==> src/rtl/bitwise_pkg.sv <==
// Shared types and the operation table for bitwise_unit.
// apply_op works on MAX_W bits; callers narrow the result to their width.
package bitwise_pkg;

    localparam int MAX_W = 64;

    typedef enum logic [2:0] {
        OP_AND  = 3'd0,
        OP_OR   = 3'd1,
        OP_XOR  = 3'd2,
        OP_NAND = 3'd3,
        OP_NOR  = 3'd4,
        OP_XNOR = 3'd5,
        OP_ANDN = 3'd6,
        OP_PASS = 3'd7
    } op_e;

    typedef enum logic {
        IDLE  = 1'b0,
        ACCUM = 1'b1
    } state_e;

    function automatic logic [MAX_W-1:0] apply_op(
        input op_e              op,
        input logic [MAX_W-1:0] x,
        input logic [MAX_W-1:0] b
    );
        logic [MAX_W-1:0] r;
        case (op)
            OP_AND:  r = x & b;
            OP_OR:   r = x | b;
            OP_XOR:  r = x ^ b;
            OP_NAND: r = ~(x & b);
            OP_NOR:  r = ~(x | b);
            OP_XNOR: r = ~(x ^ b);
            OP_ANDN: r = x & ~b;
            default: r = x;
        endcase
        return r;
    endfunction

endpackage

==> src/rtl/bitwise_unit_fifo2.sv <==
// Two-entry in-order FIFO with registered full/empty flags.
// Storage is cleared on reset so the head reads as zero.
module fifo2 #(
    parameter int DW = 8
) (
    input  logic          clk,
    input  logic          rst_n,
    input  logic          i_push,
    input  logic [DW-1:0] i_wdata,
    input  logic          i_pop,
    output logic [DW-1:0] o_rdata,
    output logic          o_full,
    output logic          o_empty
);

    logic [DW-1:0] r_mem [2];
    logic          r_wp;
    logic          r_rp;
    logic [1:0]    r_cnt;
    logic          r_full;
    logic          r_empty;
    logic          w_do_push;
    logic          w_do_pop;
    logic [1:0]    w_cnt_nxt;

    assign w_do_push = i_push & ~r_full;
    assign w_do_pop  = i_pop & ~r_empty;
    assign w_cnt_nxt = r_cnt + {1'b0, w_do_push} - {1'b0, w_do_pop};
    assign o_rdata   = r_mem[r_rp];
    assign o_full    = r_full;
    assign o_empty   = r_empty;

    // Pointer, occupancy and flag update; flags follow next occupancy.
    always_ff @(posedge clk) begin
        if (!rst_n) begin
            r_mem[0] <= '0;
            r_mem[1] <= '0;
            r_wp     <= 1'b0;
            r_rp     <= 1'b0;
            r_cnt    <= 2'd0;
            r_full   <= 1'b0;
            r_empty  <= 1'b1;
        end else begin
            if (w_do_push) begin
                r_mem[r_wp] <= i_wdata;
                r_wp        <= ~r_wp;
            end
            if (w_do_pop) begin
                r_rp <= ~r_rp;
            end
            r_cnt   <= w_cnt_nxt;
            r_full  <= (w_cnt_nxt == 2'd2);
            r_empty <= (w_cnt_nxt == 2'd0);
        end
    end

endmodule

==> src/rtl/bitwise_unit.sv <==
// Registered bitwise operator with optional multi-beat fold.
// Results are queued in a 2-entry FIFO; in_ready depends only on state.
module bitwise_unit
    import bitwise_pkg::*;
#(
    parameter int WIDTH = 8,
    parameter int CNT_W = 8
) (
    input  logic             clk,
    input  logic             rst_n,
    input  logic             in_valid,
    output logic             in_ready,
    input  logic [WIDTH-1:0] in_a,
    input  logic [WIDTH-1:0] in_b,
    input  logic [2:0]       in_op,
    input  logic             in_acc,
    input  logic             in_last,
    output logic             out_valid,
    input  logic             out_ready,
    output logic [WIDTH-1:0] out_c,
    output logic             out_zero,
    output logic [CNT_W-1:0] out_count
);

    localparam int DW = WIDTH + 1 + CNT_W;

    state_e           r_state;
    op_e              r_op;
    logic [WIDTH-1:0] r_acc;
    logic [CNT_W-1:0] r_cnt;
    logic             r_live;

    op_e              w_op_sel;
    logic [WIDTH-1:0] w_x;
    logic [WIDTH-1:0] w_acc_nxt;
    logic [CNT_W-1:0] w_cnt_nxt;
    logic             w_close;
    logic             w_fire;
    logic             w_push;
    logic             w_pop;
    logic             w_full;
    logic             w_empty;
    logic [DW-1:0]    w_wdata;
    logic [DW-1:0]    w_rdata;

    // Datapath: first beat uses in_a/in_op, later beats fold into r_acc.
    always_comb begin
        w_op_sel  = (r_state == IDLE) ? op_e'(in_op) : r_op;
        w_x       = (r_state == IDLE) ? in_a : r_acc;
        w_acc_nxt = WIDTH'(apply_op(w_op_sel, MAX_W'(w_x), MAX_W'(in_b)));
        if (r_state == IDLE) begin
            w_cnt_nxt = CNT_W'(1);
            w_close   = !in_acc || in_last;
        end else begin
            w_cnt_nxt = (&r_cnt) ? r_cnt : r_cnt + CNT_W'(1);
            w_close   = in_last;
        end
    end

    // r_live keeps in_ready low through reset and its release cycle.
    assign in_ready  = r_live & ~w_full;
    assign w_fire    = in_valid & in_ready;
    assign w_push    = w_fire & w_close;
    assign w_pop     = out_valid & out_ready;
    assign w_wdata   = {w_acc_nxt, (w_acc_nxt == '0), w_cnt_nxt};
    assign out_valid = ~w_empty;
    assign {out_c, out_zero, out_count} = w_rdata;

    // Chain FSM with accumulator, beat counter and latched op.
    always_ff @(posedge clk) begin
        if (!rst_n) begin
            r_state <= IDLE;
            r_op    <= OP_AND;
            r_acc   <= '0;
            r_cnt   <= '0;
            r_live  <= 1'b0;
        end else begin
            r_live <= 1'b1;
            if (w_fire) begin
                r_acc <= w_acc_nxt;
                r_cnt <= w_cnt_nxt;
                if (r_state == IDLE) begin
                    if (!w_close) begin
                        r_state <= ACCUM;
                        r_op    <= w_op_sel;
                    end
                end else if (in_last) begin
                    r_state <= IDLE;
                end
            end
        end
    end

    fifo2 #(
        .DW(DW)
    ) u_fifo (
        .clk     (clk),
        .rst_n   (rst_n),
        .i_push  (w_push),
        .i_wdata (w_wdata),
        .i_pop   (w_pop),
        .o_rdata (w_rdata),
        .o_full  (w_full),
        .o_empty (w_empty)
    );

endmodule

==> config.mk <==
export PLATFORM = ihp-sg13g2
export DESIGN_NAME = bitwise_unit
export DESIGN_NICKNAME = d
export VERILOG_FILES = /design/src/rtl/bitwise_pkg.sv /design/src/rtl/bitwise_unit_fifo2.sv /design/src/rtl/bitwise_unit.sv
export SDC_FILE = /design/constraint.sdc
export NUM_CORES = 1
export LEC_CHECK = 0
export ABC_AREA = 1
export BUFFER_PORTS_ARGS = -buffer_cell sg13g2_buf_4
export CELL_PAD_IN_SITES_DETAIL_PLACEMENT = 1
export CELL_PAD_IN_SITES_GLOBAL_PLACEMENT = 1
export CORE_ASPECT_RATIO = 0.7
export CORE_MARGIN = 35
export CORE_UTILIZATION = 51
export CTS_BUF_LIST = sg13g2_buf_2
export DETAILED_ROUTE_END_ITERATION = 8
export MAX_ROUTING_LAYER = Metal4
export PLACE_DENSITY = 0.89
export RECOVER_POWER = 50
export SYNTH_ARGS = -nofsm -noshare
export SYNTH_HDL_FRONTEND = slang
export SYNTH_SLANG_ARGS = --single-unit
==> constraint.sdc <==
create_clock -name clk -period 3.85 [get_ports clk]
set_input_delay 0.9625 -clock clk [delete_from_list [all_inputs] [get_ports clk]]
set_output_delay 0.9625 -clock clk [all_outputs]
set_load 0.1 [all_outputs]
==> ihp-sg13g2_excerpts/config.mk <==
# Excerpt of ihp-sg13g2/config.mk
# The design's config.mk overrides what is set with ?=.
export DONT_USE_CELLS += \
sg13g2_lgcp_1 \
sg13g2_sighold \
sg13g2_slgcp_1 \
sg13g2_dfrbp_2
export MIN_ROUTING_LAYER    ?= Metal2
export MAX_ROUTING_LAYER    ?= Metal5
==> ihp-sg13g2_excerpts/tech.lef <==
# Excerpt of ihp-sg13g2/lef/sg13g2_tech.lef
LAYER Metal2
  TYPE ROUTING ;
  DIRECTION VERTICAL ;
  PITCH 0.48 ;
  WIDTH 0.20 ;
END Metal2
LAYER Metal3
  TYPE ROUTING ;
  DIRECTION HORIZONTAL ;
  PITCH 0.42 ;
  WIDTH 0.20 ;
END Metal3
LAYER Metal4
  TYPE ROUTING ;
  DIRECTION VERTICAL ;
  PITCH 0.48 ;
  WIDTH 0.20 ;
END Metal4
LAYER Metal5
  TYPE ROUTING ;
  DIRECTION HORIZONTAL ;
  PITCH 0.42 ;
  WIDTH 0.20 ;
END Metal5
# Excerpt of ihp-sg13g2/lef/sg13g2_stdcell.lef
SITE CoreSite
  CLASS CORE ;
  SIZE 0.48 BY 3.78 ;
END CoreSite
==> ihp-sg13g2_excerpts/setRC.tcl <==
# Excerpt of ihp-sg13g2/setRC.tcl
# kohm/um and pF/um, for estimates until the routed wires are extracted.
set_layer_rc -layer Metal2 -resistance 2.53519E-03 -capacitance 1.69121E-04
set_layer_rc -layer Metal3 -resistance 1.54329E-03 -capacitance 1.82832E-04
set_layer_rc -layer Metal4 -resistance 6.31424E-04 -capacitance 1.66454E-04
set_layer_rc -layer Metal5 -resistance 6.84051E-04 -capacitance 8.57431E-05
set_wire_rc -signal -resistance 2.07259E-03 -capacitance 1.73072E-04
set_wire_rc -clock -resistance 2.48603E-03 -capacitance 1.44812E-04
==> ihp-sg13g2_excerpts/cells.lib <==
/* Excerpt of the cell library that the flow read, with its values unchanged. Cells: for some kinds
   of gate, the type with the most instances after synthesis (run 1). It also covers part of the
   worst setup path after layout (run 1). Some of that path's arcs have their delay table, in full.
   Of an arc's conditions, only those that set its delay on the path are kept. Further tables are
   examples, with their first few index points only. Everything else is left out. */
/* ihp-sg13g2/lib/sg13g2_stdcell_typ_1p20V_25C.lib */
library (sg13g2_stdcell_typ_1p20V_25C) {
  delay_model : table_lookup;
  capacitive_load_unit (1,pf);
  leakage_power_unit : "1pW";
  time_unit : "1ns";
  voltage_unit : "1V";
  nom_temperature : 25;
  nom_voltage : 1.2;
  operating_conditions (sg13g2_stdcell_typ_1p20V_25C) {
    process : 1;
    temperature : 25;
    voltage : 1.2;
  }
  power_lut_template (POWER_7x7ds1) {
    variable_1 : input_transition_time;
    variable_2 : total_output_net_capacitance;
  }
  lu_table_template (TIMING_DELAY_7x7ds1) {
    variable_1 : input_net_transition;
    variable_2 : total_output_net_capacitance;
  }
  power_lut_template (passive_POWER_7x1ds1) {
    variable_1 : input_transition_time;
  }
  cell (sg13g2_a21oi_1) {
    area : 9.072;
    cell_leakage_power : 114.477;
    pin (Y) {
      direction : "output";
      function : "!((A1*A2)+B1)";
    }
    pin (A1) {
      direction : "input";
      capacitance : 0.00301392;
      rise_capacitance : 0.00298592;
      fall_capacitance : 0.00304192;
    }
    pin (A2) {
      direction : "input";
      capacitance : 0.00304949;
      rise_capacitance : 0.00309582;
      fall_capacitance : 0.00300316;
    }
    pin (B1) {
      direction : "input";
      capacitance : 0.00287829;
      rise_capacitance : 0.0029488;
      fall_capacitance : 0.00280779;
    }
  }
  cell (sg13g2_buf_1) {
    area : 7.2576;
    pin (X) {
      direction : "output";
      function : "A";
      timing () {
        related_pin : "A";
        timing_sense : positive_unate;
        timing_type : combinational;
        cell_rise (TIMING_DELAY_7x7ds1) {
          index_1 ("0.0186, 0.0966, 0.174, 0.3294, 0.6408, 1.263, 2.5074");
          index_2 ("0.001, 0.0234, 0.039, 0.0648, 0.108, 0.18, 0.3");
          values ( \
            "0.0497009, 0.115315, 0.158891, 0.230819, 0.350969, 0.551218, 0.884669", \
            "0.0829743, 0.149228, 0.192875, 0.26469, 0.385024, 0.585176, 0.91895", \
            "0.103788, 0.170779, 0.214343, 0.286279, 0.406452, 0.606907, 0.940268", \
            "0.132908, 0.202704, 0.246186, 0.317797, 0.437829, 0.63809, 0.971759", \
            "0.172056, 0.249008, 0.292117, 0.363637, 0.483223, 0.683356, 1.01661", \
            "0.224761, 0.315172, 0.358203, 0.429152, 0.5489, 0.747993, 1.08054", \
            "0.295565, 0.406667, 0.45348, 0.525325, 0.64542, 0.845755, 1.1786" \
          );
        }
      }
    }
    pin (A) {
      direction : "input";
      capacitance : 0.00226339;
      rise_capacitance : 0.00229273;
      fall_capacitance : 0.00223405;
    }
  }
  cell (sg13g2_dfrbpq_1) {
    area : 48.9888;
    cell_leakage_power : 510.516;
    pin (Q) {
      direction : "output";
      function : "IQ";
      timing () {
        related_pin : "CLK";
        timing_sense : non_unate;
        timing_type : rising_edge;
        cell_rise (TIMING_DELAY_7x7ds1) {
          index_1 ("0.0186, 0.0966, 0.174, 0.3294, 0.6408, 1.263, 2.5074");
          index_2 ("0.001, 0.0234, 0.039, 0.0648, 0.108, 0.18, 0.3");
          values ( \
            "0.156312, 0.221556, 0.264872, 0.336742, 0.456284, 0.655461, 0.98727", \
            "0.193883, 0.259702, 0.303134, 0.374646, 0.494267, 0.693571, 1.02603", \
            "0.219552, 0.28525, 0.328671, 0.400172, 0.519756, 0.718981, 1.05283", \
            "0.258003, 0.323679, 0.367198, 0.438686, 0.558207, 0.75734, 1.0894", \
            "0.313349, 0.378983, 0.422406, 0.494019, 0.613563, 0.812697, 1.14462", \
            "0.389671, 0.455303, 0.498808, 0.570266, 0.689911, 0.889149, 1.22102", \
            "0.492522, 0.55849, 0.601935, 0.673454, 0.793027, 0.992345, 1.32417" \
          );
        }
      }
    }
    pin (CLK) {
      direction : "input";
      capacitance : 0.00276968;
      rise_capacitance : 0.00296935;
      fall_capacitance : 0.00253673;
      internal_power () {
        rise_power (passive_POWER_7x1ds1) {
          index_1 ("0.0186, 0.0966, 0.174");
          values ( \
            "0.0110468, 0.0106605, 0.0106869" \
          );
        }
      }
    }
    pin (D) {
      direction : "input";
      capacitance : 0.00141962;
      rise_capacitance : 0.00140953;
      fall_capacitance : 0.00142972;
    }
    pin (RESET_B) {
      direction : "input";
      capacitance : 0.00508666;
      rise_capacitance : 0.00509659;
      fall_capacitance : 0.00507838;
    }
    ff (IQ,IQN) {
      clear : "RESET_B'";
      clocked_on : "CLK";
      next_state : "D";
    }
  }
  cell (sg13g2_inv_1) {
    area : 5.4432;
    cell_leakage_power : 63.0032;
    pin (Y) {
      direction : "output";
      function : "!(A)";
    }
    pin (A) {
      direction : "input";
      capacitance : 0.00286745;
      rise_capacitance : 0.0029192;
      fall_capacitance : 0.00281571;
    }
  }
  cell (sg13g2_mux2_1) {
    area : 18.144;
    pin (X) {
      direction : "output";
      function : "(!S*A0)+(S*A1)";
      timing () {
        related_pin : "S";
        timing_sense : negative_unate;
        timing_type : combinational;
        when : "(A0 * !A1)";
        cell_fall (TIMING_DELAY_7x7ds1) {
          index_1 ("0.0186, 0.0966, 0.174, 0.3294, 0.6408, 1.263, 2.5074");
          index_2 ("0.001, 0.0234, 0.039, 0.0648, 0.108, 0.18, 0.3");
          values ( \
            "0.138607, 0.204684, 0.240811, 0.299048, 0.395457, 0.555442, 0.821987", \
            "0.171992, 0.237997, 0.274246, 0.332492, 0.428918, 0.58914, 0.855724", \
            "0.193266, 0.259153, 0.295551, 0.353757, 0.450214, 0.610351, 0.876965", \
            "0.223782, 0.289763, 0.326061, 0.384371, 0.480781, 0.640974, 0.90745", \
            "0.268417, 0.334422, 0.370815, 0.429111, 0.525507, 0.685743, 0.952196", \
            "0.330238, 0.396961, 0.433315, 0.491585, 0.588106, 0.748273, 1.01484", \
            "0.412935, 0.481315, 0.517845, 0.576458, 0.672935, 0.833431, 1.0999" \
          );
        }
      }
    }
    pin (A0) {
      direction : "input";
      capacitance : 0.00278055;
      rise_capacitance : 0.00282301;
      fall_capacitance : 0.00273808;
    }
    pin (A1) {
      direction : "input";
      capacitance : 0.00288461;
      rise_capacitance : 0.0029269;
      fall_capacitance : 0.00284232;
    }
    pin (S) {
      direction : "input";
      capacitance : 0.00505031;
      rise_capacitance : 0.00509659;
      fall_capacitance : 0.00500403;
    }
  }
  cell (sg13g2_nand2_1) {
    area : 7.2576;
    cell_leakage_power : 81.2456;
    pin (Y) {
      direction : "output";
      function : "!(A*B)";
      internal_power () {
        related_pin : "B";
        rise_power (POWER_7x7ds1) {
          index_1 ("0.0186, 0.0966, 0.174");
          index_2 ("0.001, 0.0234");
          values ( \
            "0.00191815, 0.00206323", \
            "0.00176814, 0.00192937", \
            "0.00188254, 0.00186873" \
          );
        }
      }
    }
    pin (A) {
      direction : "input";
      capacitance : 0.00288593;
      rise_capacitance : 0.00292764;
      fall_capacitance : 0.00284422;
    }
    pin (B) {
      direction : "input";
      capacitance : 0.00297812;
      rise_capacitance : 0.00309603;
      fall_capacitance : 0.0028602;
    }
  }
  cell (sg13g2_o21ai_1) {
    area : 9.072;
    cell_leakage_power : 126.64;
    pin (Y) {
      direction : "output";
      function : "!((A1+A2)*B1)";
    }
    pin (A1) {
      direction : "input";
      capacitance : 0.00337155;
      rise_capacitance : 0.00346418;
      fall_capacitance : 0.00327892;
    }
    pin (A2) {
      direction : "input";
      capacitance : 0.0033406;
      rise_capacitance : 0.00352754;
      fall_capacitance : 0.00315366;
    }
    pin (B1) {
      direction : "input";
      capacitance : 0.00320963;
      rise_capacitance : 0.00329962;
      fall_capacitance : 0.00311964;
    }
  }
}
# --- Word-level counts from Yosys, hierarchy flattened ---
# Memories as Yosys holds them, arrays and structs flattened. A register that Yosys moved wholly into a read port is not among the register bits.
# Index checks and enable logic that the tools add are counted.
classes:
  add_sub_neg: 3
  reduce_logical: 8
  n_mux: 19
  bitwise: 20
  n_eq_ne: 7
ops:
  columns: ["cell", "count"]
  rows:
  - ["$pmux W8 S7", 1]
  - ["$not A8 Y8", 4]
  - ["$mux W8", 3]
  - ["$mux W17", 1]
  - ["$reduce_or A17 Y1", 1]
  - ["$and A8 B8 Y8", 2]
  - ["$mux W1", 13]
  - ["$eq A3 B3 Y1 const B", 3]
  - ["$add A8 B1 Y8 const B", 1]
  - ["$logic_not A8 Y1", 1]
  - ["$or A8 B8 Y8", 1]
  - ["$reduce_and A8 Y1", 1]
  - ["$xor A8 B8 Y8", 1]
  - ["$and A1 B1 Y1", 6]
  - ["$eq A3 B2 Y1 const B", 2]
  - ["$not A1 Y1", 6]
  - ["$eq A3 B1 Y1 const B", 1]
  - ["$logic_not A3 Y1", 1]
  - ["$mux W3", 1]
  - ["$reduce_and A3 Y1", 1]
  - ["$add A2 B1 Y2", 1]
  - ["$eq A2 B2 Y1 const B", 1]
  - ["$logic_not A2 Y1", 1]
  - ["$sub A2 B1 Y2", 1]
  - ["other kinds (2)", 2]
totals:
  ramBits: 34
  ff_bits: 27
  n_memories: 1
mem_list:
  columns: ["name", "depth", "width", "rd", "rd_clocked_by_memory_dff", "wr", "line", "text"]
  rows:
  - ["u_fifo.r_mem", 2, 17, 1, 1, 2, "bitwise_unit_fifo2.sv:16", "logic [DW-1:0] r_mem [2];"]

# --- Logic depth before layout (Yosys ltp) ---
# Gate-level depths: netlist (run 1).
depth:
  ltp_word: 10
  depth_mapped: 15
  mapped_depth_nobuf: 14

# --- Cells and area by module ---
# Synthesis (run 1) repeated with hierarchy kept, for this count alone.
unflattened:
  hier_cells: 566
  hier_area_um2: 7237.6
by_module_without_submodules:
  columns: ["module", "area_each_um2", "cells_per_inst", "seq_area_each_um2", "instances"]
  rows:
  - ["bitwise_unit", 3715.9, 333, 1028.8, 1]
  - ["fifo2", 3521.8, 233, 2008.5, 1]

# --- Worst setup path after synthesis (run 1) ---
# Ideal clock, no wire load.
synth_path:
  path_kind: "input -> register"
  start: "in in_op[2]"
  end: "mem u_fifo.r_mem[1][8] (netlist bit)"
  path_stages: 15
  required_ns: 3.733
  slack_ns: 1.889
  arrival_ns: 1.843
  path_cell_list: "inv_1 -> nand2_1 -> nand2_1 -> buf_4 -> inv_4 -> buf_4 -> nand3_1 -> nand2_1 -> nor2_1 -> nor2b_1 -> nor2_2 -> nand2_1 -> nor2_1 -> nand3_1 -> nand2_1"
synth_rtl:
  columns: ["item", "line", "text"]
  rows:
  - ["start, declared", "bitwise_unit.sv:15", "input logic [2:0] in_op,"]
  - ["end, declared", "bitwise_unit_fifo2.sv:16", null]

# --- The excerpt's cells in the synthesized netlist (run 1) ---
synth_cell_usage:
  columns: ["cell", "count", "total_area_um2"]
  rows:
  - ["nand2_1", 111, 805.6]
  - ["dfrbpq_1", 62, 3037.3]
  - ["o21ai_1", 60, 544.3]
  - ["inv_1", 40, 217.7]
  - ["a21oi_1", 38, 344.7]
  - ["mux2_1", 17, 308.4]
  - ["buf_1", 8, 58.1]
  - ["other types (20)", 149, 1564.0]
  - ["all cells", 485, 6880.2]

# --- Slew, load and delay along the final worst setup path (run 1) ---
# Extracted parasitics: loads include the wires, and delays are computed at the effective capacitance, not at the whole load.
layout_launch:
  path_kind: "register -> output"
  launch_clk_at_ns: 0.3051
layout_arcs:
  columns: ["cell", "arc", "edge_in_out", "input_wire_delay_ns", "in_slew_ns", "load_cap_pF", "cell_delay_ns"]
  rows:
  - ["dfrbpq_1", "CLK -> Q", "rise -> rise", 0.0000, 0.0479, 0.0457, 0.2967]
  - ["buf_1", "A -> X", "rise -> rise", 0.0019, 0.1900, 0.0353, 0.2069]
  - ["buf_1", "A -> X", "rise -> rise", 0.0001, 0.1498, 0.0552, 0.2523]
  - ["mux2_1", "S -> X", "rise -> fall", 0.0004, 0.2290, 0.0092, 0.2282]
  - ["buf_4", "A -> X", "fall -> fall", 0.0002, 0.0517, 0.1058, 0.1474]
layout_capture:
  arrival_ns: 1.4428
  required_ns: 2.8875
  slack_ns: 1.4447

==> results of run 1 <==
-- how the worst max path moves through the flow --
| stage | startpoint | endpoint | slack, ns | cells after the start |
|---|---|---|---|---|
| 6_report | flop | out_c[2] | 1.44 | 4 |
| 5_1_grt | flop | out_c[2] | 1.30 | 4 |
| 4_1_cts | flop | out_c[2] | 1.40 | 4 |
| 3_5_place_dp | in_op[2] | u_fifo.r_mem[0][8]$_SDFFCE_PN0P_ | 1.41 | 14 |
| 3_3_place_gp | in_op[2] | u_fifo.r_mem[1][8]$_SDFFCE_PN0P_ | 1.46 | 14 |
| 2_1_floorplan | in_op[2] | u_fifo.r_mem[1][8]$_SDFFCE_PN0P_ | 1.89 | 15 |
-- layout by cell type (no fill, tap or decap), types with 20 or more instances in the layout --
| cell type | count |
|---|---|
| o21ai_1 | 60 |
| tiehi | 62 |
| nand2_1 | 111 |
| inv_1 | 43 |
| a21oi_1 | 38 |
| buf_1 | 27 |
| nor2_1 | 40 |
| buf_4 | 39 |
| dfrbpq_1 | 62 |
| nand2_2 | 23 |
| nand3_1 | 20 |
-- metal layers --
| layer | global-route usage (%) | up-vias | wire, um | part of all wire (%) |
|---|---|---|---|---|
| Metal3 | 10.1 | 53 | 7060 | 46 |
| Metal2 | 14.4 | 1529 | 8110 | 52 |
| Metal5 | - | - | 0 | 0 |
| Metal4 | 0.0613 | 0 | 296 | 1.9 |
| Metal1 | - | 1804 | - | - |
-- cell type report --
class	count	area share [%]
clock inverters	2	0.136
tie cells	62	5.62
inverters	45	3.33
clock buffers	17	1.92
repair buffers	68	9.87
flip-flops and latches	62	37.9
multi-input cells	359	41.2
-- stage by stage --
step                hold WS (ns)  worst slack (ns)  cell area (um2)  cells
floorplan                  0.268              1.89             7320    546
global placement           0.279              1.46             7880    596
detailed placement         0.283              1.41             7880    596
CTS                        0.299              1.40             8050    615
global route               0.307              1.30             8010    615
finish                     0.298              1.44             8010    615
-- registers in the layout (all words and copies together), names as in the netlist, named ones only --
signal	flops
r_acc	8
u_fifo.r_cnt	2
u_fifo.o_empty	1
r_live	1
r_state	1
u_fifo.r_wp	1
r_op	3
u_fifo.o_full	1
r_cnt	8
u_fifo.r_rp	1
u_fifo.r_mem	34
-- worst max-delay path, stage by stage, from the launching register on --
cell      delay (ns)
dfrbpq_1        0.30
buf_1           0.21
buf_1           0.25
mux2_1          0.23
buf_4           0.15
-- power by group --
group	switching, mW	internal [mW]
sequential	0.0231	0.937
clock	0.150	0.0871
combinational	0.247	0.119
-- cell families (layout without fill, tap and decap cells) --
| logic type | after synthesis | count (layout) |
|---|---|---|
| buf+inv | 63 | 132 |
| xor+xnor | 10 | 10 |
| compound gates | 99 | 99 |
| flops | 62 | 62 |
| simple gates | 233 | 233 |
| mux | 17 | 17 |
| other cells | 1 | 62 |
==> results.ini, run 1 <==
[critical_path]
crit_path_start_kind = flop
r2r_cells = 10
crit_type = reg -> out
cp-end-kind = output port
reg2reg_from = r_state$_SDFFE_PN0P_
worst-path-max-fanout = 8
rr_endpoint = u_fifo.r_mem[0][10]$_SDFFCE_PN0P_
cp.required_ns = 2.89
critical_path_arrival_ns = 1.44
rrSetupSlack_ns = 1.83

[clock_network]
clockRootBuffer = buf_2
cts-hold-fix-buffers = 0
cts_max_level = 4
cts-buffers-inserted = 17
post_cts.repair.setup_buffers = 0
clkSinkCount = 62
ctsResizeCount = 0
cts_tree = built
clkLatencyLatePin_ns = 0.32
clk_pin_slew_ns = 0.05
cts.path.max_buffers = 2

[die]
num_rows = 24
dieArea_mm2 = 0.0349
taps = 0
dieWidth_um = 209
fp.dieH_um = 167
core_area_mm2 = 0.0126
start_util_pct = 54.7
io_pins = 44

[yosys]
syn-instance-count = 485
synth.area.mux_share_pct = 4.48
syn_area_mm2 = 0.00688
synthXorXnorAreaFrac_pct = 2.11
synth_simple_gate_area_share_pct = 28.6
synthTopCellsByCount = nand2_1 (111), dfrbpq_1 (62), o21ai_1 (60)
synth_cell_type_count = 27
yosys.area.top_type = dfrbpq_1
ys_ff_latch = 62
synth_comb_area_leader = simple AND/OR/NAND/NOR gates
yosysTopAreaCellShare_pct = 44.1
synth_most_common_cell = nand2_1
synth_compound_area_share_pct = 13.1
synth-main-ff-cell = dfrbpq_1
synth.area.top_cells = dfrbpq_1 (44%), nand2_1 (12%), o21ai_1 (7.9%)
yosys_warnings = 1
syn_avg_cell_area_um2 = 14.2
ys_seq_area_share_pct = 44.1

[timing]
timing.slew.headroom_pct = 83.0
hold_viol = 0
fmax_mhz = 416
post-route-min-period_ns = 2.41
fin_worst_skew_ns = 0.0150
finalSetupViolCount = 0
rsz0062_at_grt = false
tightestPinTransition_ns = 0.427
min_period_over_period_pct = 62.5
drv_fanout = 1
slew_viol_final = 0
setup_tns_ns = 0

[power_and_ir_drop]
leakagePower_nw = 254
peakVddDrop_mv = 3.91
p_total_mw = 1.56
powerDensity_mw_per_mm2 = 195

[finish]
drive_gt1_share_pct = 16.4
multiInputGateArea_mm2 = 0.00330
fin_util_pct = 63.7
antennaDiodeCount = 0
syn2layout_area_growth_pct = 16.5
n_fill_cell = 911
fin_nets = 640
seqCellArea_mm2 = 0.00304

[grt]
overflow = 0
grt_usage_pct = 8.34
grt_pass1_wl_mm = 24.8
grt_pass1_vias = 3694
antenna_found_initial = 0
grt_max_degree = 17

[hold_path]
hold_start = u_fifo.r_mem[1][3]$_SDFFCE_PN0P_
min_path_cells = 2
min_to = u_fifo.r_mem[1][3]$_SDFFCE_PN0P_
hp-class = reg -> reg

[place]
io_buffers = 43
dp_hpwl_mm = 12.5
place_congestion = 0.619

[drt]
viasPerCell = 5.51
drc = 0
vias = 3386
drt-initial-drc-count = 201
routedWlPerCell_um = 25.1
routed_wl_mm = 15.5
dr.pass1.iters = 4
postRouteAntennaNets = 0

[status]
violations = max-fanout violations
status = finished with violations

[job]
max_cap_violations = 0

Note: power is estimated with default switching activity, not from simulation.
==> inputs of run 2 (changes only) <==
- CORE_UTILIZATION: 51 -> 47
- PLACE_DENSITY: 0.89 -> 0.83
- clock period: 3.85 -> 2.3 ns (I/O delays scaled with it)
==> run 2 against run 1 <==
Compared with the run above: the flow still finishes with violations (max-fanout violations); sequential share of layout area increased by 0.19 points; non-clock buffer count increased by 2; first-iteration DRC count decreased by 34%; count of clock-buffer cells in the layout unchanged; largest cell class unchanged; critical path depth increased by 10; setup slack got worse by 1.1 ns; flip-flop and latch count unchanged; largest power group unchanged; clock power increased by 65%.
==> results.ini, run 2 (same netlist as run 1, synthesis figures left out) <==
[drt]
vias = 3384
dr.pass1.iters = 4
routedWlPerCell_um = 25.2
drc = 0
postRouteAntennaNets = 0
routed_wl_mm = 15.6
drt-initial-drc-count = 133
viasPerCell = 5.48

[hold_path]
min_path_cells = 2
min_to = u_fifo.r_mem[1][5]$_SDFFCE_PN0P_
hold_start = u_fifo.r_mem[1][5]$_SDFFCE_PN0P_
hp-class = reg -> reg

[die]
core_area_mm2 = 0.0142
start_util_pct = 48.5
taps = 0
num_rows = 26
fp.dieH_um = 171
dieWidth_um = 215
dieArea_mm2 = 0.0367
io_pins = 44

[grt]
grt_usage_pct = 8.10
antenna_found_initial = 0
overflow = 0
grt_pass1_wl_mm = 24.6
grt_max_degree = 17
grt_pass1_vias = 3730

[finish]
antennaDiodeCount = 0
regMostFlops = u_fifo.r_mem
n_fill_cell = 1036
drive_gt1_share_pct = 15.1
reg_top3 = u_fifo.r_mem (34), r_acc (8), r_cnt (8)
final_cell_area_mm2 = 0.00797
fin_util_pct = 56.1
finalNonFillerCells = 617
layout_common_cells = nand2_1 (113), dfrbpq_1 (62), tiehi (62)
fin_nets = 642
final_common_cell = nand2_1
largest_reg_flops = 34
syn2layout_area_growth_pct = 15.9

[critical_path]
r2r_cells = 14
crit_type = reg -> reg
cp-end-kind = flop
max_stage_delay_ns = 0.27
crit_family = simple AND/OR/NAND/NOR gates
critical_path_arrival_ns = 2.14
crit_chain = inv_1, buf_1, nand2_1, nand2_1, buf_1, nand2_2, nand2_1, nand2_1, nand2_1, nor3_1, nand2_1, nor2_2, nand3_1, nand2_1
rr_endpoint = u_fifo.r_mem[0][8]$_SDFFCE_PN0P_
path_buf_inv = 3
path_common_cell = nand2_1
slowest_stage = nor3_1
rrSetupSlack_ns = 0.36
cp.required_ns = 2.50
crit_path_start_kind = flop
worst-path-max-fanout = 8
reg2reg_from = r_state$_SDFFE_PN0P_

[place]
place_congestion = 0.621
dp_hpwl_mm = 12.7
dp.cells = 598
placed_area_mm2 = 0.00790
io_buffers = 43

[power_and_ir_drop]
peakVddDrop_mv = 3.17
powerDensity_mw_per_mm2 = 327
p_total_mw = 2.61
leakagePower_nw = 357

[timing]
fmax_mhz = 514
fin_worst_skew_ns = 0.0106
post-route-min-period_ns = 1.94
min_period_over_period_pct = 84.5
hold_viol = 0
slew_viol_final = 0
finalSetupViolCount = 0
drv_fanout = 1
rsz0062_at_grt = false
tightestPinTransition_ns = 0.437
timing.slew.headroom_pct = 82.6
setup_tns_ns = 0

[clock_network]
cts_max_level = 4
clk_pin_slew_ns = 0.06
ctsResizeCount = 0
post_cts.repair.setup_buffers = 0
clkSinkCount = 62
clkLatencyLatePin_ns = 0.32
cts.path.max_buffers = 2
cts-hold-fix-buffers = 0
clockRootBuffer = buf_2
cts-buffers-inserted = 17
cts_tree = built

[status]
status = finished with violations
violations = max-fanout violations

[job]
max_cap_violations = 0

==> run 2: per-layer routing <==
layer	track usage [%]	wire length, um	vias to the layer above
Metal5	-	0	-
Metal4	0	170	0
Metal3	10.1	7510	43
Metal2	13.6	7880	1532
Metal1	-	-	1809
==> run 2: per-stage QoR <==
step                      hold slack (ns)  setup slack [ns]
after floorplan                     0.268             0.531
after global placement              0.278             0.326
after detailed placement            0.283             0.243
after CTS                           0.299             0.430
after global routing                0.312             0.131
final                               0.296             0.356
==> run 2: where the power goes <==
group / internal [mW] / switching (mW) / total (mW)
registers: 1.57 / 0.0327 / 1.60
logic: 0.200 / 0.418 / 0.617
clock network: 0.146 / 0.245 / 0.391
total: 1.91 / 0.696 / 2.61
==> run 2: worst max-delay path by stage <==
stage,start,to,slack [ns],cells after the start
floorplan,r_live$_DFF_P_,u_fifo.r_mem[1][6]$_SDFFCE_PN0P_,0.53,8
global placement,in_op[2],u_fifo.r_mem[1][8]$_SDFFCE_PN0P_,0.33,13
detailed placement,in_op[2],u_fifo.r_mem[0][8]$_SDFFCE_PN0P_,0.24,13
CTS,r_state$_SDFFE_PN0P_,u_fifo.r_mem[0][8]$_SDFFCE_PN0P_,0.43,13
global route,r_state$_SDFFE_PN0P_,u_fifo.r_mem[0][8]$_SDFFCE_PN0P_,0.13,14
finish,r_state$_SDFFE_PN0P_,u_fifo.r_mem[0][8]$_SDFFCE_PN0P_,0.36,14
==> run 2: final cells by class <==
class / count / area [um2] / share of cell area [%]
Multi-Input combinational cell: 359 / 3280 / 41.1
Sequential cell: 62 / 3040 / 38.1
Timing Repair Buffer: 70 / 791 / 9.92
Tie cell: 62 / 450 / 5.64
Inverter: 45 / 252 / 3.16
Clock buffer: 17 / 154 / 1.93
Clock inverter: 2 / 10.9 / 0.137
==> run 2: worst min-delay path, stage by stage, from the launching register on <==
cell      delay, ns
dfrbpq_1       0.19
nand2_1        0.04
o21ai_1        0.04
==> inputs of run 3 (changes only) <==
- CORE_UTILIZATION: 47 -> 43
- PLACE_DENSITY: 0.83 -> 0.8
- clock period: 2.3 -> 1.6 ns (I/O delays scaled with it)
==> run 3 against run 2 <==
Compared with the run above: via count fell by 0.18%; die area rose by 5.8%; first-iteration DRC count fell by 11%; setup slack got worse by 0.24 ns; worst hold slack got worse by 0.037 ns; cell count rose by 2.9%; count of clock-buffer cells in the layout did not move; the run still ends with max-fanout violations unresolved; largest power group unchanged; highest routed layer unchanged; sequential power rose by 44%.
==> results.ini, run 3 (same netlist as run 1, synthesis figures left out) <==
[power_and_ir_drop]
p_switching_mw = 1.03
seq_power_share_pct = 60.2
power.internal_mw = 2.81
combPwrFrac_pct = 25.2
peakVddDrop_mv = 4.97
switching_share_pct = 26.7
leakagePower_nw = 417
p_total_mw = 3.83
powerDensity_mw_per_mm2 = 463
clkPwrFrac_pct = 14.6

[clock_network]
clkSinkCount = 62
cts_max_level = 4
clk_pin_slew_ns = 0.06
clockRootBuffer = buf_2
cts-hold-fix-buffers = 0
cts-buffers-inserted = 17
cts_tree = built
clkLatencyLatePin_ns = 0.32
cts.path.max_buffers = 2

[grt]
grt_pass1_wl_mm = 24.7
grt_max_degree = 17
antenna_found_initial = 0
grt_usage_pct = 7.61
grt_pass1_vias = 3777
overflow = 0

[timing]
fin_worst_skew_ns = 0.00891
finalSetupViolCount = 0
drv_fanout = 1
layout_setup_ws_ns = 0.113
slew_viol_final = 0
min_period_over_period_pct = 92.9
hold_viol = 0
tightestPinTransition_ns = 0.426
rsz0062_at_grt = false
timing.slew.headroom_pct = 83.0
fmax_mhz = 673
post-route-min-period_ns = 1.49

[drt]
drt-initial-drc-count = 119
routedWlPerCell_um = 24.6
postRouteAntennaNets = 0
viasPerCell = 5.32
routed_wl_mm = 15.6
drc = 0
dr.pass1.iters = 4
vias = 3378

[critical_path]
cp-end-kind = output port
crit_type = reg -> out
reg2reg_from = r_state$_SDFFE_PN0P_
worst-path-max-fanout = 6
cp.required_ns = 1.20
critical_path_arrival_ns = 1.09
rr_endpoint = u_fifo.r_mem[1][8]$_SDFFCE_PN0P_
crit_path_start_kind = flop
r2r_cells = 14
setup.worst_path.end = out_zero
rrSetupSlack_ns = 0.14

[finish]
regMostFlops = u_fifo.r_mem
drive_gt1_share_pct = 20.3
fin_nets = 660
reg_top3 = u_fifo.r_mem (34), r_acc (8), r_cnt (8)
largest_reg_flops = 34
layout_common_cells = nand2_1 (106), tiehi (62), o21ai_1 (60), dfrbpq_1 (60), buf_4 (44)
multiInputGateArea_mm2 = 0.00335
syn2layout_area_growth_pct = 20.3
n_fill_cell = 1127
antennaDiodeCount = 0
final_common_cell = nand2_1
seqCellArea_mm2 = 0.00304

[hold_path]
hp-class = in -> reg

[die]
io_pins = 44
fp.dieH_um = 176
dieWidth_um = 221
dieArea_mm2 = 0.0389
num_rows = 27
taps = 0
core_area_mm2 = 0.0154
start_util_pct = 44.7

[status]
status = finished with violations
violations = max-fanout violations

[place]
dp_hpwl_mm = 12.7
io_buffers = 43
dp_slack_ns = -0.0731
place_congestion = 0.616

[job]
max_cap_violations = 0

## run 3: routing by layer
metal / wire length [um] / global-route usage (%) / share of wire, %
Metal2: 7930 / 12.4 / 51
Metal3: 7590 / 9.85 / 49
Metal4: 87 / 0 / 0.56
Metal5: 0 / - / 0
## run 3: power by group through the flow
stage	clock [mW]	combinational, mW	sequential [mW]
2_1_floorplan	0	0.677	2.32
3_3_place_gp	0	0.926	2.34
3_5_place_dp	0	0.951	2.34
4_1_cts	0.574	0.955	2.31
5_1_grt	0.653	1.06	2.31
6_report	0.560	0.965	2.31
## run 3: stage by stage
step | instance area [um2] | std cells | utilization [%] | hold WS [ns] | TNS (ns)
after global placement | 8040 | 609 | 52.3 | 0.277 | 0
final | 8270 | 635 | 53.8 | 0.259 | 0
after global routing | 8270 | 635 | 53.8 | 0.215 | 0
after detailed placement | 8040 | 609 | 52.3 | 0.281 | -0.123
after floorplan | 7330 | 546 | - | 0.268 | 0
after CTS | 8210 | 628 | 53.3 | 0.243 | 0
## run 3: layout make-up
type | instances | share of cell area [%]
Timing Repair Buffer | 88 | 12.1
Tie cell | 62 | 5.44
Multi-Input combinational cell | 359 | 40.4
Inverter | 45 | 3.25
Sequential cell | 62 | 36.8
Clock inverter | 2 | 0.132
Clock buffer | 17 | 1.86
## run 3: how the worst min path moves through the flow
| stage | cells past startpoint | end | start |
|---|---|---|---|
| final | 3 | r_op[2]$_SDFFE_PN0P_ | in_op[2] |
| after floorplan | 2 | u_fifo.r_mem[0][0]$_SDFFCE_PN0P_ | u_fifo.r_mem[0][0]$_SDFFCE_PN0P_ |
| after detailed placement | 2 | u_fifo.r_mem[0][13]$_SDFFCE_PN0P_ | u_fifo.r_mem[0][13]$_SDFFCE_PN0P_ |
| after global routing | 3 | r_op[2]$_SDFFE_PN0P_ | in_op[2] |
| after global placement | 2 | u_fifo.r_mem[0][14]$_SDFFCE_PN0P_ | u_fifo.r_mem[0][14]$_SDFFCE_PN0P_ |
| after CTS | 3 | r_op[2]$_SDFFE_PN0P_ | in_op[2] |
## run 3: what timing repair did
action                     CTS  global route
pin swaps                    0             2
resized for setup            1            10
setup buffers                0             7
setup endpoints to repair    2            18
## run 3: critical path: stages, from the launching register on
cell      delay, ns
dfrbpq_2       0.26
buf_2          0.16
mux2_1         0.20
buf_4          0.15
